`config.mk`:
```
export PLATFORM = asap7
export DESIGN_NAME = imem_access_arbiter
export DESIGN_NICKNAME = d
export VERILOG_FILES = /design/src/rtl/imem_access_arbiter_pkg.sv /design/src/rtl/imem_starve_counter.sv /design/src/rtl/imem_access_arbiter.sv
export SDC_FILE = /design/constraint.sdc
export NUM_CORES = 1
export LEC_CHECK = 0
export BUFFER_PORTS_ARGS = -buffer_cell BUFx2_ASAP7_75t_R
export CORE_ASPECT_RATIO = 0.8
export CORE_MARGIN = 1
export CORE_UTILIZATION = 30
export CORNER = BC
export CTS_CLUSTER_SIZE = 10
export DETAILED_ROUTE_END_ITERATION = 10
export GPL_TIMING_DRIVEN = 0
export SLEW_MARGIN = 10
export SYNTH_ARGS = -nofsm -noshare
export SYNTH_HDL_FRONTEND = slang
export SYNTH_HIERARCHICAL = 1
export SYNTH_MINIMUM_KEEP_SIZE = 0
export SYNTH_SLANG_ARGS = --single-unit
export TNS_END_PERCENT = 5
```
`constraint.sdc`:
```
# times in ps, capacitances in fF
create_clock -name clk_i -period 360 [get_ports clk_i]
set_input_delay 36 -clock clk_i [delete_from_list [all_inputs] [get_ports clk_i]]
set_output_delay 36 -clock clk_i [all_outputs]
set_load 1 [all_outputs]
```
`src/rtl/imem_access_arbiter_pkg.sv`:
```
// Shared types and constants for the instruction-memory access arbiter.
// Holds the BOOT/RUN state encoding, memory depth and the word returned for out-of-range reads.
package imem_access_arbiter_pkg;

    typedef enum logic {
        ST_BOOT = 1'b0,
        ST_RUN  = 1'b1
    } arb_state_e;

    localparam int IMEM_DEPTH  = 65;
    localparam int IMEM_DATA_W = 32;

    localparam logic [IMEM_DATA_W-1:0] ZERO_WORD = '0;

    // Range check is done on the full 32-bit word index, so high address bits cannot alias.
    function automatic logic addr_in_range(input logic [31:0] addr, input int unsigned depth);
        return addr < depth;
    endfunction

endpackage

```
`src/rtl/imem_starve_counter.sv`:
```
// Saturating counter that tracks how many consecutive cycles the loader has been denied.
// at_max_o tells the arbiter to force the loader through on the current cycle.
module imem_starve_counter #(
    parameter int MAX = 4
) (
    input  logic clk_i,
    input  logic reset_i,
    input  logic inc_i,
    input  logic clr_i,
    output logic at_max_o
);

    localparam int CW = ($clog2(MAX + 1) > 0) ? $clog2(MAX + 1) : 1;

    logic [CW-1:0] cnt_q;
    logic [CW-1:0] cnt_d;

    assign at_max_o = (cnt_q == CW'(MAX));

    always_comb begin
        cnt_d = cnt_q;
        if (clr_i) begin
            cnt_d = '0;
        end else if (inc_i && !at_max_o) begin
            cnt_d = cnt_q + CW'(1);
        end
    end

    always_ff @(posedge clk_i) begin
        if (reset_i) begin
            cnt_q <= '0;
        end else begin
            cnt_q <= cnt_d;
        end
    end

endmodule

```
`src/rtl/imem_access_arbiter.sv`:
```
// Shares the single instruction-memory port between the fetch path and the loader/debug port.
// The loader owns the port during BOOT; in RUN fetch wins unless the loader has starved too long.
//
//   state   | meaning
//   ST_BOOT | program image being loaded; only the loader is served
//   ST_RUN  | normal operation; fetch priority with loader anti-starvation
module imem_access_arbiter
    import imem_access_arbiter_pkg::*;
#(
    parameter int DEPTH      = IMEM_DEPTH,
    parameter int DATA_W     = IMEM_DATA_W,
    parameter int STARVE_MAX = 4
) (
    input  logic              clk_i,
    input  logic              reset_i,
    input  logic              fetch_req_i,
    input  logic [31:0]       fetch_addr_i,
    output logic              fetch_gnt_o,
    output logic              fetch_rvalid_o,
    output logic [DATA_W-1:0] fetch_rdata_o,
    input  logic              ldr_req_i,
    input  logic              ldr_we_i,
    input  logic [31:0]       ldr_addr_i,
    input  logic [DATA_W-1:0] ldr_wdata_i,
    input  logic              ldr_done_i,
    output logic              ldr_gnt_o,
    output logic              ldr_rvalid_o,
    output logic [DATA_W-1:0] ldr_rdata_o,
    output logic              addr_err_o,
    output logic              boot_done_o,
    output logic [31:0]       mem_ad_o,
    output logic              mem_we_o,
    output logic [DATA_W-1:0] mem_wd_o,
    input  logic [DATA_W-1:0] mem_rd_i
);

    arb_state_e state_q;
    arb_state_e state_d;

    logic              fetch_gnt;
    logic              ldr_gnt;
    logic              ldr_rd_gnt;
    logic              any_gnt;
    logic              in_range;
    logic              starve_at_max;
    logic              starve_inc;
    logic              starve_clr;
    logic [DATA_W-1:0] rd_word;

    logic              fetch_rvalid_q;
    logic [DATA_W-1:0] fetch_rdata_q;
    logic              ldr_rvalid_q;
    logic [DATA_W-1:0] ldr_rdata_q;
    logic              addr_err_q;

    always_comb begin
        state_d = state_q;
        if ((state_q == ST_BOOT) && ldr_done_i) begin
            state_d = ST_RUN;
        end
    end

    always_comb begin
        fetch_gnt = 1'b0;
        ldr_gnt   = 1'b0;
        if (state_q == ST_BOOT) begin
            ldr_gnt = ldr_req_i;
        end else if (ldr_req_i && starve_at_max) begin
            ldr_gnt = 1'b1;
        end else begin
            fetch_gnt = fetch_req_i;
            ldr_gnt   = ldr_req_i & ~fetch_req_i;
        end
    end

    // In BOOT every loader request is granted, so the counter only ever advances in RUN.
    assign starve_inc = (state_q == ST_RUN) & ldr_req_i & ~ldr_gnt;
    assign starve_clr = ldr_gnt | ~ldr_req_i;

    imem_starve_counter #(
        .MAX(STARVE_MAX)
    ) u_starve (
        .clk_i   (clk_i),
        .reset_i (reset_i),
        .inc_i   (starve_inc),
        .clr_i   (starve_clr),
        .at_max_o(starve_at_max)
    );

    assign any_gnt    = fetch_gnt | ldr_gnt;
    assign ldr_rd_gnt = ldr_gnt & ~ldr_we_i;
    assign mem_ad_o   = fetch_gnt ? fetch_addr_i : (ldr_gnt ? ldr_addr_i : 32'h0);
    assign in_range   = addr_in_range(mem_ad_o, unsigned'(DEPTH));
    assign mem_we_o   = ldr_gnt & ldr_we_i & in_range;
    assign mem_wd_o   = ldr_wdata_i;
    assign rd_word    = in_range ? mem_rd_i : DATA_W'(ZERO_WORD);

    always_ff @(posedge clk_i) begin
        if (reset_i) begin
            state_q        <= ST_BOOT;
            fetch_rvalid_q <= 1'b0;
            fetch_rdata_q  <= '0;
            ldr_rvalid_q   <= 1'b0;
            ldr_rdata_q    <= '0;
            addr_err_q     <= 1'b0;
        end else begin
            state_q        <= state_d;
            fetch_rvalid_q <= fetch_gnt;
            ldr_rvalid_q   <= ldr_rd_gnt;
            addr_err_q     <= any_gnt & ~in_range;
            if (fetch_gnt) begin
                fetch_rdata_q <= rd_word;
            end
            if (ldr_rd_gnt) begin
                ldr_rdata_q <= rd_word;
            end
        end
    end

    assign fetch_gnt_o    = fetch_gnt;
    assign ldr_gnt_o      = ldr_gnt;
    assign fetch_rvalid_o = fetch_rvalid_q;
    assign fetch_rdata_o  = fetch_rdata_q;
    assign ldr_rvalid_o   = ldr_rvalid_q;
    assign ldr_rdata_o    = ldr_rdata_q;
    assign addr_err_o     = addr_err_q;
    assign boot_done_o    = (state_q == ST_RUN);

endmodule
```
After elaboration in Yosys (flattened, before gate mapping) --
Cells that the tools add are included.
Operators by class: $add $sub $neg 1, mux-type cells 7, shift operators 0, multipliers 0, $lt $le $gt $ge 1, reductions and logical operators 5, equal/unequal tests 1, div/mod/pow operators 0, bitwise operators 15
Operators with widths (number):
- 32-bit 2-to-1 mux | 3
- 32-bit by 7-bit less-than comparator with 1-bit output, second input constant | 1
- 1-bit bitwise AND | 7
- 1-bit inverter | 6
- 1-bit 2-to-1 mux | 4
- 3-bit by 1-bit adder with 3-bit output, second input constant | 1
- 3-bit == test, second input constant | 1
- 1-bit logical AND | 3
- 1-bit OR | 2
- 2-bit OR reduction | 1
- 1-bit logical NOT | 1
Word-level totals: memory bits (writable) 0, memories kept 0, bits in registers 71, memory bits (read-only) 0, word-level logic and storage cells 37, bits in latches 0

Longest topological paths before layout --
word-level depth 9, depth in mapped cells 13

Cells and area by module --
Netlist, hierarchy kept.
Modules (own cells, without submodules):
- imem_access_arbiter | cells an instance 450, area an instance 55.287 um^2, instances 1
- imem_starve_counter | cells an instance 18, area an instance 2.158 um^2, instances 1

Worst setup path after synthesis --
No wires, ideal clock.
path kind register -> output, start register u_starve.cnt_q[0], end output mem_we_o, arrival time 265.2 ps, slack 58.8 ps, cell stages (with the launch flop) 12, data required time 324.0 ps, buffers on the path 3, path through DFFHQNx1 AND3x1 AND2x2 OR3x2 INVx2 BUFx6f AOI22x1 AND5x1 AND4x2 BUFx6f BUFx12f AND4x2
Between the ends: word-level cells in the longest chain between the ends 8, elaborated cells between the ends (all ways) 11, those cells by class 1 x order compare; 1 x eq/ne; 6 x mux; 2 x bitwise; 1 x reduce/logical
Ends and longest elaborated chain:
- from (decl) | RTL line imem_starve_counter.sv:15 | logic [CW-1:0] cnt_q;
- from (signal assigned) | RTL line imem_starve_counter.sv:33 | cnt_q <= cnt_d;
- 3-bit == test * | RTL line imem_starve_counter.sv:18 | assign at_max_o = (cnt_q == CW'(MAX));
- via starve_at_max | RTL line imem_access_arbiter.sv:45 | logic starve_at_max;
- 1-bit logical AND * | RTL line imem_access_arbiter.sv:68 | end else if (ldr_req_i && starve_at_max) begin
- 1-bit 2-to-1 mux | RTL line imem_access_arbiter.sv:68
- 1-bit 2-to-1 mux | RTL line imem_access_arbiter.sv:66 | if (state_q == ST_BOOT) begin
- 32-bit 2-to-1 mux (2 in a row) | RTL line imem_access_arbiter.sv:92 | assign mem_ad_o = fetch_gnt ? fetch_addr_i : (ldr_gnt ? ldr_addr_i : 32'h0);
- 32-bit by 7-bit less-than comparator with 1-bit output | RTL line imem_access_arbiter_pkg.sv:17 | return addr < depth;
- 1-bit bitwise AND * | RTL line imem_access_arbiter.sv:94 | assign mem_we_o = ldr_gnt & ldr_we_i & in_range;
- to (decl) | RTL line imem_access_arbiter.sv:32 | output logic mem_we_o,
Mark *: on every way through the listed nets, which the timed path passes. The rest lies on a longest branch.

Worst setup path after layout --
start register u_starve.cnt_q[2], end output mem_we_o
The elaborated chain is that of the path after synthesis.

==> results.json <==
{
  "drt-initial-drc-count": 204,
  "cpPeakStageDelay_ps": 42,
  "cp.required_ps": 324,
  "grt_pass1_vias": 5713,
  "dieWidth_um": 17.47,
  "worst_pin_slew_ps": 37.40,
  "clk_pin_slew_ps": 19,
  "wire_per_inst_um": 2.429,
  "fmax_ghz": 2.846,
  "drc": 0,
  "final-setup-viol-count": 0,
  "crit_path_max_fanout": 7,
  "dieArea_um2": 251.2,
  "drt_wl_total_um": 2021,
  "reg2reg_to": "fetch_rdata_o[7]",
  "netlist_area_um2": 57.45,
  "grt_usage": 0.09298,
  "synth_ff_type": "DFFHQNx1",
  "die_y_um": 14.38,
  "cp-start-kind": "register",
  "cts_inserted_buffers": 9,
  "hold_viol_final": 0,
  "max-clock-path-buffers": 2,
  "vdd_drop_max_uv": 2437,
  "rsz0062_at_grt": "no",
  "synth_area_leaders": "DFFHQNx1 (36%), AO33x2 (16%), AND3x1 (10%), BUFx2 (9.5%), INVx1 (6.3%)",
  "synth.yosys.seq_area_share": 0.3604,
  "fin_nets": 872,
  "worst_path_most_repeated_cell": "BUFx6f",
  "vias": 6073,
  "ios": 269,
  "netlist.area_leader.share": 0.3604,
  "arrival_ps": 315,
  "synth_area_leader_cell": "DFFHQNx1",
  "syn2layout_area_growth_pct": 41.04,
  "outcome": "complete, no violations",
  "synthMostInstantiatedCell": "INVx1",
  "path_cells": "INVx1 > AND3x1 > AND2x2 > OR3x2 > BUFx6f > INVx2 > AO32x1 > OR5x1 > NAND2x1 > BUFx6f > AND4x2 > BUFx3",
  "yosys_register_bits": 71,
  "reg2reg_slack_ps": 56,
  "grt_pass1_wl_um": 2960,
  "io_buffers": 236,
  "hold_slack_ps": 12.52,
  "power_leakage_nw": 52.95,
  "powerDensity_nw_per_um2": 8105,
  "postSynthNetCount": 602,
  "maxSlewHeadroom": 0.8831,
  "ys_warn_count": 33,
  "async_flop_share": 0,
  "htreeDepth": 3,
  "insertion_delay_ps": 47,
  "dr.pass1.iters": 6,
  "ant_nets": 0,
  "hp-start": "reset_i",
  "cts-root-buf": "BUFx4",
  "post-route-min-period_ps": 351.3,
  "whs_path_depth": 3,
  "fin_crit_sh": 0.9759,
  "grt_max_degree": 20,
  "syn_avg_cell_area_um2": 0.1227,
  "core_um2": 187.6,
  "r2r-start": "u_starve/cnt_q[2]",
  "synthCells": 468,
  "grt_overflow_total": 0,
  "min_path_type": "input port to register",
  "critical_path_class": "register to output pin",
  "setup_slack_ps": 8.683,
  "netlist_top_cells_count": "INVx1 (83), BUFx2 (75), DFFHQNx1 (71), AND3x1 (66), AO33x2 (64)",
  "vias_per_cell": 7.299,
  "dp_hpwl_um": 1632,
  "layout-drive-gt1-share": 0.6226,
  "dp_slack_ps": 16.12,
  "start_util": 0.3061,
  "cap_violations": 0,
  "holdPathEnd": "addr_err_o",
  "cts_tree": "built",
  "reg2reg_depth": 13,
  "slew_viol_final": 0,
  "cpMaxStageDelayCell": "DFFHQNx1",
  "setup_tns_ps": 0,
  "antenna_cells": 0,
  "cts.sinks": 71,
  "end_kind": "output pin",
  "rows": 45,
  "place_congestion": 0.5918,
  "clock_skew_ps": 3.069,
  "synth_cell_types": 33
}
## stage by stage
stage | std cells | util | total power [mW] | instance area [um^2]
after floorplan | 468 | - | 0.3935 | 57.45
after detailed placement | 794 | 0.4118 | 0.4586 | 77.27
after global placement | 794 | 0.4118 | 0.4574 | 77.27
after CTS | 822 | 0.4269 | 0.6557 | 80.10
after global routing | 832 | 0.4318 | 0.6740 | 81.02
final | 832 | 0.4318 | 0.6567 | 81.02
## routing by layer
| metal | wire [um] | global-route usage |
|---|---|---|
| M7 | 0 | 0 |
| M6 | 0 | 0 |
| M5 | 164 | 0.04664 |
| M4 | 249 | 0.03814 |
| M3 | 849 | 0.1618 |
| M2 | 757 | 0.2131 |
## flip-flops by register name, indices dropped and copies added (netlist names)
signal,count
u_starve/cnt_q,3
addr_err_o,1
boot_done_o,1
ldr_rvalid_o,1
fetch_rvalid_o,1
ldr_rdata_o,32
fetch_rdata_o,32
## how the worst max path moves through the flow
| stage | start | end | slack (ps) | cells after the start |
|---|---|---|---|---|
| final | u_starve/cnt_q[2] | mem_we_o | 9 | 12 |
| after global placement | u_starve/cnt_q[0] | mem_we_o | 16 | 12 |
| after detailed placement | u_starve/cnt_q[2] | mem_we_o | 16 | 13 |
| after CTS | u_starve/cnt_q[2] | mem_we_o | 0.7 | 12 |
| after global routing | u_starve/cnt_q[2] | mem_we_o | 0.1 | 12 |
| after floorplan | u_starve/cnt_q[0] | mem_we_o | 59 | 11 |
## layout make-up
type,instances,area [um^2]
inverters,86,3.893
repair inverters,1,0.05832
plain buffers,85,7.100
well taps,90,2.624
repair buffers,260,19.44
clock inverters,5,0.3937
flip-flops and latches,71,20.70
multi-input cells,224,25.66
clock buffers,10,1.152
fillers,1032,106.6
## where the power goes
part	total, mW	switching [mW]	internal (mW)
logic	0.161	0.0775	0.0834
clock network	0.199	0.112	0.0863
registers	0.297	0.000630	0.296
total	0.657	0.190	0.466
## cell families (layout without fill, tap and decap cells)
group,count (synthesis),count (layout),synth area share
flops,71,71,0.3604
simple gates,113,113,0.1794
compound gates,111,111,0.2673
buf+inv,173,447,0.1929
## layout by cell type, fill, tap and decap left out, types with 3 or more instances in the layout
| master | n |
|---|---|
| AND4x1 | 3 |
| INVx3 | 5 |
| AO32x1 | 26 |
| AOI22x1 | 13 |
| AND2x2 | 4 |
| DFFHQNx1 | 71 |
| AND3x1 | 66 |
| INVx1 | 83 |
| BUFx4 | 9 |
| BUFx6f | 8 |
| NAND2x1 | 5 |
| BUFx2 | 310 |
| OR2x2 | 19 |
| BUFx3 | 23 |
| AO33x2 | 64 |
| NOR2x1 | 3 |
## critical path: cells and delay by family (launching register included)
family,cells,cell delay [ps]
compound gates,1,24
simple gates,6,137
flops,1,42
buf+inv,5,63
## repair_timing
action / CTS / global route
setup buffers: 11 / 9
setup endpoints to repair: 1 / 1
gates cloned: 3 / 0
pin swaps: 11 / 9
hold buffers: 1 / 1
endpoints found under the hold margin: 1 / 1
gates resized for setup: 13 / 0
Note: power is estimated with default switching activity, not from simulation.
